[src/rtl/execute_issue_ctrl.sv]
// ============================================================================
// Module      : execute_issue_ctrl
// Description : Execute-stage handshake controller. Passes single-cycle ops
//               straight through and holds the stage for mul/div latency.
//               Optional macro EXEC_DIV0_FAST_EN: divide-by-zero completes
//               as a single-cycle op.
// Revision    : 1.0 - initial release
// ============================================================================
`default_nettype none

module execute_issue_ctrl #(
    parameter int XLEN    = 32,
    parameter int MUL_LAT = 3,
    parameter int DIV_LAT = 33,
    parameter int CNT_W   = 6
) (
    input  logic             clk_i,
    input  logic             rst_n,
    input  logic             decode_vaild_i,
    input  logic             DD_mul_i,
    input  logic             DD_div_i,
    input  logic [XLEN-1:0]  DD_rs2_data_i,
    input  logic             flush_i,
    input  logic             memory_allow_in_i,
    output logic             execute_ready_o,
    output logic             execute_allow_in_o,
    output logic             execute_vaild_o,
    output logic             unit_start_o,
    output logic             exec_busy_o,
    output logic [CNT_W-1:0] exec_cnt_o
);

    typedef enum logic [1:0] {
        S_IDLE = 2'd0,
        S_RUN  = 2'd1,
        S_DONE = 2'd2
    } state_t;

    localparam logic [CNT_W-1:0] c_MUL_LOAD = CNT_W'(MUL_LAT - 1);
    localparam logic [CNT_W-1:0] c_DIV_LOAD = CNT_W'(DIV_LAT - 1);
    localparam logic [CNT_W-1:0] c_ONE      = CNT_W'(1);

    state_t           r_state;
    state_t           w_state_nxt;
    logic [CNT_W-1:0] r_cnt;
    logic [CNT_W-1:0] w_cnt_nxt;
    logic             w_div0;
    logic             w_is_div;
    logic             w_is_mul;
    logic             w_multi;
    logic [CNT_W-1:0] w_load;
    logic             w_ready;
    logic             w_start;

`ifdef EXEC_DIV0_FAST_EN
    assign w_div0 = (DD_rs2_data_i == '0);
`else
    logic w_unused_rs2;
    assign w_div0       = 1'b0;
    assign w_unused_rs2 = ^DD_rs2_data_i;
`endif

    // Divide wins over multiply when both flags are set.
    assign w_is_div = DD_div_i & ~w_div0;
    assign w_is_mul = ~DD_div_i & DD_mul_i;
    assign w_multi  = w_is_div | w_is_mul;
    assign w_load   = w_is_div ? c_DIV_LOAD : c_MUL_LOAD;

    always_comb begin
        w_state_nxt = r_state;
        w_cnt_nxt   = r_cnt;
        w_ready     = 1'b0;
        w_start     = 1'b0;
        case (r_state)
            S_IDLE: begin
                if (decode_vaild_i && w_multi) begin
                    w_start     = 1'b1;
                    w_state_nxt = S_RUN;
                    w_cnt_nxt   = w_load;
                end else begin
                    w_ready = decode_vaild_i;
                end
            end
            S_RUN: begin
                w_ready = (r_cnt == '0);
                if (r_cnt != '0) begin
                    w_cnt_nxt = r_cnt - c_ONE;
                end else if (memory_allow_in_i) begin
                    w_state_nxt = S_IDLE;
                end else begin
                    w_state_nxt = S_DONE;
                end
            end
            S_DONE: begin
                w_ready   = 1'b1;
                w_cnt_nxt = '0;
                if (memory_allow_in_i) begin
                    w_state_nxt = S_IDLE;
                end
            end
            default: begin
                w_state_nxt = S_IDLE;
                w_cnt_nxt   = '0;
            end
        endcase
        // Flush discards any in-flight unit result.
        if (flush_i) begin
            w_start     = 1'b0;
            w_state_nxt = S_IDLE;
            w_cnt_nxt   = '0;
        end
        if (!rst_n) begin
            w_ready = 1'b0;
            w_start = 1'b0;
        end
    end

    always_ff @(posedge clk_i) begin
        if (!rst_n) begin
            r_state <= S_IDLE;
            r_cnt   <= '0;
        end else begin
            r_state <= w_state_nxt;
            r_cnt   <= w_cnt_nxt;
        end
    end

    assign execute_ready_o    = w_ready;
    assign unit_start_o       = w_start;
    assign execute_allow_in_o = ~rst_n | ~decode_vaild_i | (w_ready & memory_allow_in_i) | flush_i;
    assign execute_vaild_o    = rst_n & decode_vaild_i & w_ready & memory_allow_in_i & ~flush_i;
    assign exec_busy_o        = rst_n & (r_state != S_IDLE);
    assign exec_cnt_o         = r_cnt;

endmodule

`default_nettype wire

[config.mk]
export PLATFORM = asap7
export DESIGN_NAME = execute_issue_ctrl
export DESIGN_NICKNAME = d
export VERILOG_FILES = /design/src/rtl/execute_issue_ctrl.sv
export SDC_FILE = /design/constraint.sdc
export NUM_CORES = 1
export LEC_CHECK = 0
export BUFFER_PORTS_ARGS = -buffer_cell BUFx2_ASAP7_75t_R
export CORE_ASPECT_RATIO = 0.75
export CORE_MARGIN = 1
export CORE_UTILIZATION = 28
export CORNER = TC
export CTS_BUF_LIST = BUFx2_ASAP7_75t_R
export CTS_CLUSTER_DIAMETER = 20
export DETAILED_ROUTE_END_ITERATION = 6
export SLEW_MARGIN = 20
export SYNTH_ARGS = -nofsm -noshare
export SYNTH_HDL_FRONTEND = slang
export SYNTH_SLANG_ARGS = --single-unit
[constraint.sdc]
# times in ps, capacitances in fF
create_clock -name clk_i -period 440 [get_ports clk_i]
set_input_delay 44 -clock clk_i [delete_from_list [all_inputs] [get_ports clk_i]]
set_output_delay 44 -clock clk_i [all_outputs]
set_load 2 [all_outputs]
# Yosys cells after proc, flatten, opt, wreduce, memory -nomap -nowiden
# Cells that the tools add are included.
dict set report totals {
  regBits 8
  input_bits 39
  out_inout_bits 11
  word_cells 48
}
dict set report op_classes {
  add_sub_neg 1
  eq_ne 6
  muxes 16
  bitwise 15
  reduce_logical 8
}
# op n
set ops {}
lappend ops {{$mux 6} 3}
lappend ops {{$pmux 6 s2} 1}
lappend ops {{$mux 2} 4}
lappend ops {{$ne 2x2->1 const B} 4}
lappend ops {{$and 1x1->1} 7}
lappend ops {{$logic_not 6->1} 1}
lappend ops {{$mux 1} 6}
lappend ops {{$pmux 2 s3} 1}
lappend ops {{$reduce_bool 6->1} 1}
lappend ops {{$sub 6x1->6 const B} 1}
lappend ops {{$not 1->1} 4}
lappend ops {{$or 1x1->1} 4}
lappend ops {{$pmux 1 s3} 1}
lappend ops {{$reduce_and 3->1} 1}
lappend ops {{$eq 2x1->1 const B} 1}
lappend ops {{$eq 2x2->1 const B} 1}
lappend ops {{$logic_not 2->1} 1}
lappend ops {{$reduce_and 2->1} 1}
lappend ops {{$reduce_bool 2->1} 1}
lappend ops {{$reduce_or 2->1} 1}
lappend ops {{$logic_and 1x1->1} 1}

# Longest topological paths before layout
# Gate-level depths: netlist of run 1.
dict set report logic_depth {
  word_depth 10
  depth_mapped 5
  depth_no_buf 4
}

# Worst setup path before layout of run 1
# Ideal clock, no wire load.
dict set report synth_path {
  kind {reg-to-output}
  start {reg r_cnt[0] (netlist: exec_cnt_o[0])}
  end {out execute_vaild_o}
  t_arrival_ps 207.6
  required_ps 396.0
  setup_slack_ps 188.4
  path_stages_with_launch 5
  path_buffers 0
  path_cell_list {DFFHQNx1 -> AND3x4 -> AND4x2 -> OR3x1 -> AND4x2}
}
dict set report synth_between {
  elab_chain_len 6
}
# element line
set synth_rtl {}
lappend synth_rtl {{start: declaration} 45} ;# logic [CNT_W-1:0] r_cnt;
lappend synth_rtl {{start signal: assignment} 124} ;# r_cnt <= w_cnt_nxt;
lappend synth_rtl {{$logic_not 6->1} 85} ;# w_ready = (r_cnt == '0);
lappend synth_rtl {{$pmux 1 s3} 74} ;# case (r_state)
lappend synth_rtl {{$mux 1} 112} ;# if (!rst_n) begin
lappend synth_rtl {{$and 1x1->1 (3 in series)} 131} ;# assign execute_vaild_o = rst_n & decode_vaild_i & w_ready & memory_allow_in_i & ~flush_i;
lappend synth_rtl {{end: declaration} 27} ;# output logic execute_vaild_o,
# Every way passes these cells.

# Final worst setup path of run 1
# Ends and elaborated chain as after synthesis.

==> flow_summary.yaml, run 1 <==
run_status:
  outcome: "complete, no violations"
clocking:
  clock_latency_ps: 38
  numClockSinks: 8
  cts_setup_buffers: 0
  cts.path.max_buffers: 2
  numCtsBuffers: 3
  cts.clk_slew.worst_paths_ps: 17
  htree_levels: 1
  tritoncts: "built"
  cts_resized: 0
  cts_root_buf: "BUFx2"
  cts_hold_buffers: 0
cells_and_area:
  area_growth_pct: 27.3
  multi_input_area_sq_um: 5.47
  finalInstanceArea_sq_um: 10.7
  fin_util: 0.372
  layout-drive-gt1-share: 0.528
  fin_nets: 130
  fin_cells: 123
  seqCellArea_sq_um: 2.33
  fillers: 166
  n_antenna_cell: 0
grt:
  grt_pass1_vias: 655
  globalRouteTotalUtil: 0.0397
  grt_overflow_total: 0
  grt_pass1_wl_um: 270
  grt_max_degree: 12
logic_synthesis:
  synth_warnings: 1
  yosys.cell_count.top_type: "INVx1"
  syn_area_sq_um: 8.40
  synth_top_area_share: 0.278
  synth_top_area_cell: "DFFHQNx1"
  ys_types: 24
  synth_seq_cells: 8
  netlist_instances: 71
  synth_async_sr_flop_share: 0
  yosys-top-cells-area: "DFFHQNx1, OA21x2, AND2x2"
  ys_seq_area_frac: 0.278
  synthTopCellsByCount: "INVx1, DFFHQNx1, AND2x2, NAND2x1, OA21x2"
  syn-num-nets: 110
  synth_area_per_cell_sq_um: 0.118
  ys.flop_type: "DFFHQNx1"
sta:
  setup_viol: 0
  fmax_mhz: 3120
  maxSlewViolCount: 0
  post-route-period-util: 0.729
  period_needed_ps: 321
  clock_skew_ps: 2.96
  tightest_slew_ps: 74.3
  rsz0062_at_grt: "false"
  fin_ws_ps: 119
  hold_viol: 0
  setup_tns_ps: 0
  relSlewSlack: 0.768
place:
  dp_hpwl_um: 129
  place_congestion: 0.469
  dp_slack_ps: 163
  port_buffers: 17
  dp_cells: 120
  placed_area_sq_um: 10.5
route:
  drc_errors: 0
  dr.pass1.iters: 2
  vias: 701
  ant_nets: 0
  drt_wl_total_um: 161
  wl_per_cell_um: 1.31
  vias_per_cell: 5.70
  drt_iter0_markers: 23
worst_setup_path:
  crit_path_end_kind: "output pin"
  crit_type: "reg -> out"
  cp_data_arrival_time_ps: 277
  cpPeakStageDelay_ps: 74
  cp_cell_sequence: "AND3x4 > AND4x2 > OR3x1 > AND4x2 > BUFx2"
  cp_max_fo: 7
  crit_slowest_cell: "DFFHQNx1"
  required_ps: 396
  critPathMostFrequentCell: "AND4x2"
  crit_path_start_kind: "flip-flop"
floorplanning:
  die_width_um: 8.32
  floorplan.initialDensity: 0.292
  dieArea_sq_um: 56.1
  core-area_sq_um: 28.8
  ioPinCount: 50
  fp-row-count: 17
  chipHeight_um: 6.74
power:
  power.density_nw_per_um2: 4620
  ir_worst_vdd_uv: 713
  p_leak_nw: 9.99
job:
  max-cap-violations: 0
worst_hold_path:
  hp-class: "in -> reg"
==> report_power, final <==
part	leakage (nW)	switching (mW)	internal, mW	total (mW)
clock	0.205	0.00719	0.00697	0.0142
sequential	1.76	0.000895	0.0223	0.0232
combinational	8.02	0.00594	0.00603	0.0120
total	9.99	0.0140	0.0353	0.0493
==> worst paths after layout <==
| kind | startpoint | end | slack (ps) | cells after the start |
|---|---|---|---|---|
| hold / removal | memory_allow_in_i | r_state[1] | 29 | 3 |
| setup reg to reg | r_state[0] | exec_cnt_o[5] | 216 | 4 |
| setup / recovery | exec_cnt_o[0] | execute_vaild_o | 119 | 5 |
| hold reg to reg | exec_cnt_o[3] | exec_cnt_o[3] | 88 | 2 |
==> cell type report <==
| cell class | count | area share |
|---|---|---|
| clock buffer | 3 | 0.0205 |
| inverter | 10 | 0.0409 |
| multi-input combinational | 51 | 0.512 |
| sequential | 8 | 0.218 |
| tap | 34 | 0.0928 |
| timing repair buffer | 17 | 0.116 |
==> per-layer routing <==
layer | vias up | track usage | routed length [um]
M4 | 12 | 0.0355 | 19
M2 | 372 | 0.0845 | 68
M5 | 0 | 0.00831 | 3
M3 | 35 | 0.0673 | 69
M7 | - | 0 | 0
M1 | 282 | - | -
M6 | 0 | 0 | 0
==> worst max-delay path, delay by kind of cell (launching register included) <==
kind          cells  cell delay [ps]
simple gates      4              142
buf+inv           1               22
flops             1               74
==> cell usage in the layout (no fill, tap or decap), drive strengths merged <==
cell / instances
XNOR2: 1
AND4: 5
OA21: 6
AND2: 6
OR2: 3
AOI21: 2
DFFHQN: 8
AO211: 1
AND3: 5
NAND2: 7
BUF: 20
INV: 10
OA211: 3
OAI21: 1
AND5: 2
AO21: 4
OR3: 3
NOR2: 2
==> state kept, by name (all words and copies together) (netlist names) <==
name / count
exec_cnt_o: 6
r_state: 2
==> logic make-up (layout without fill, tap and decap cells) <==
group / after synthesis / count (layout) / share of synthesized area
AND/OR/NAND/NOR: 33 / 33 / 0.406
flip-flops: 8 / 8 / 0.278
XOR/XNOR: 1 / 1 / 0.0191
AO/OA/AOI/OAI: 17 / 17 / 0.226
buffers and inverters: 12 / 30 / 0.0712
==> through the flow <==
stage	hold slack, ps	power (mW)
after global placement	71.6	0.0358
after detailed placement	71.9	0.0359
final	29.3	0.0493
after global routing	27.5	0.0510
after floorplan	51.4	0.0331
after CTS	28.4	0.0496
Power figures use the tool's default switching activity.
==> run 2, diff against run 1 <==
==> constraint.sdc (replaced) <==
# times in ps, capacitances in fF
create_clock -name clk_i -period 300 [get_ports clk_i]
set_input_delay 30 -clock clk_i [delete_from_list [all_inputs] [get_ports clk_i]]
set_output_delay 30 -clock clk_i [all_outputs]
set_load 2 [all_outputs]
==> run 2 against run 1 <==
Count of clock-buffer cells in the layout is the same. Non-clock buffer count increased by 4. Critical path depth is the same. Clock power up 45%. Sequential share of layout area shrank 0.59 points. Largest power group unchanged. Highest routed layer unchanged.
==> flow_summary.yaml, run 2 (synthesis gave the netlist of run 1 again) <==
cells_and_area:
  layout-drive-gt1-share: 0.559
  fin_util: 0.384
  area_growth_pct: 31.6
  fin_nets: 134
  fillers: 156
  final_common_cell: "BUFx2"
  layout_common_cells: "BUFx2, INVx1, DFFHQNx1"
  n_antenna_cell: 0
  largest_register_ffs: 6
worst_setup_path:
  cp_max_fo: 8
  required_ps: 270
  critPathMostFrequentCell: "AND4x2"
  cp_cell_sequence: "INVx1 > AND4x2 > OR3x1 > AND4x2 > BUFx2"
  cp_data_arrival_time_ps: 259
  crit_type: "reg -> out"
  crit_path_start_kind: "flip-flop"
  cpPeakStageDelay_ps: 79
  r2r_cells: 4
  crit_path_end_kind: "output pin"
  crit_slowest_cell: "DFFHQNx2"
sta:
  fmax_mhz: 3460
  clock_skew_ps: 2.60
  maxSlewViolCount: 0
  setup_viol: 0
  rsz0062_at_grt: "false"
  period_needed_ps: 289
  setup_tns_ps: 0
  fin_ws_ps: 11.2
  post-route-period-util: 0.963
  hold_viol: 0
  tightest_slew_ps: 59.8
  relSlewSlack: 0.813
floorplanning:
  chipHeight_um: 6.74
  dieArea_sq_um: 56.1
  die_width_um: 8.32
  ioPinCount: 50
  core-area_sq_um: 28.8
  fp-row-count: 17
  floorplan.initialDensity: 0.292
route:
  ant_nets: 0
  dr.pass1.iters: 3
  drt_iter0_markers: 23
  wl_m2_um: 70
  wl_per_cell_um: 1.28
  drt_wl_total_um: 163
  wl_m4_um: 17
  vias_per_cell: 5.43
  m3_length_um: 69
  vias: 690
  drc_errors: 0
power:
  p_int_mw: 0.0521
  seqPwrFrac: 0.465
  p_leak_nw: 10.8
  power.density_nw_per_um2: 6570
  comb_power_share: 0.252
  ir_worst_vdd_uv: 1260
  switching_share: 0.282
  p_switching_mw: 0.0205
  clkPwrFrac: 0.284
worst_hold_path:
  whs_path_depth: 3
  hp-class: "in -> reg"
grt:
  grt_max_degree: 12
  globalRouteTotalUtil: 0.0401
  grt_pass1_vias: 676
  grt_pass1_wl_um: 274
  grt_overflow_total: 0
clocking:
  cts_hold_buffers: 0
  cts_root_buf: "BUFx2"
  htree_levels: 1
  numCtsBuffers: 3
  cts_setup_buffers: 0
  clock_latency_ps: 38
  cts.clk_slew.worst_paths_ps: 16
  cts_resized: 0
  numClockSinks: 8
  cts.path.max_buffers: 2
  tritoncts: "built"
job:
  max-cap-violations: 0
place:
  place_congestion: 0.465
  dp_slack_ps: 50.1
  port_buffers: 17
  dp_hpwl_um: 135
run_status:
  outcome: "complete, no violations"
-- run 2: cell count changes in the layout (fill, tap and decap cells not counted), sizes merged --
| cell | before | now |
|---|---|---|
| BUF | 20 | 24 |
-- run 2: power by group through the flow --
stage          Combinational (mW)  Clock [mW]  Sequential [mW]
6_report                   0.0183      0.0206           0.0337
2_1_floorplan              0.0141           0           0.0344
3_5_place_dp               0.0183           0           0.0347
3_3_place_gp               0.0182           0           0.0346
5_1_grt                    0.0192      0.0219           0.0338
4_1_cts                    0.0184      0.0211           0.0337
-- run 2: critical path: cells and delay by family (launching register included) --
family        cells  cell delay, ps
simple gates      3              99
buf+inv           2              41
flops             1              79
-- run 2: per-layer routing --
metal / share of wire / up-vias / global-route usage
M7: 0 / - / 0
M6: 0 / 0 / 0
M5: 0.031 / 0 / 0.00914
M4: 0.10 / 10 / 0.0317
M3: 0.42 / 34 / 0.0698
M2: 0.43 / 356 / 0.0866
M1: - / 290 / -
-- run 2: cell type report --
class	instances	area, sq um	share of cell area
Tap cell	34	0.991	0.0897
Inverter	10	0.437	0.0396
Timing Repair Buffer	21	1.59	0.144
Sequential cell	8	2.35	0.212
Multi-Input combinational cell	51	5.47	0.495
Clock buffer	3	0.219	0.0198
-- run 2: path summary, 6_finish.rpt --
kind	slack, ps	endpoint	from
worst min register to register	93	exec_cnt_o[3]	exec_cnt_o[3]
worst min-delay path	15	r_state[1]	memory_allow_in_i
worst max-delay path	11	execute_vaild_o	r_state[0]
worst max register to register	83	exec_cnt_o[5]	r_state[0]
-- run 2: per-stage QoR --
stage	std cells	area, sq um	hold slack, ps	power [mW]
after floorplan	71	8.40	37.4	0.0485
after global placement	124	10.8	57.7	0.0529
after detailed placement	124	10.8	58.0	0.0530
after CTS	127	11.0	14.5	0.0731
after global routing	127	11.1	14.6	0.0749
final	127	11.1	15.1	0.0726
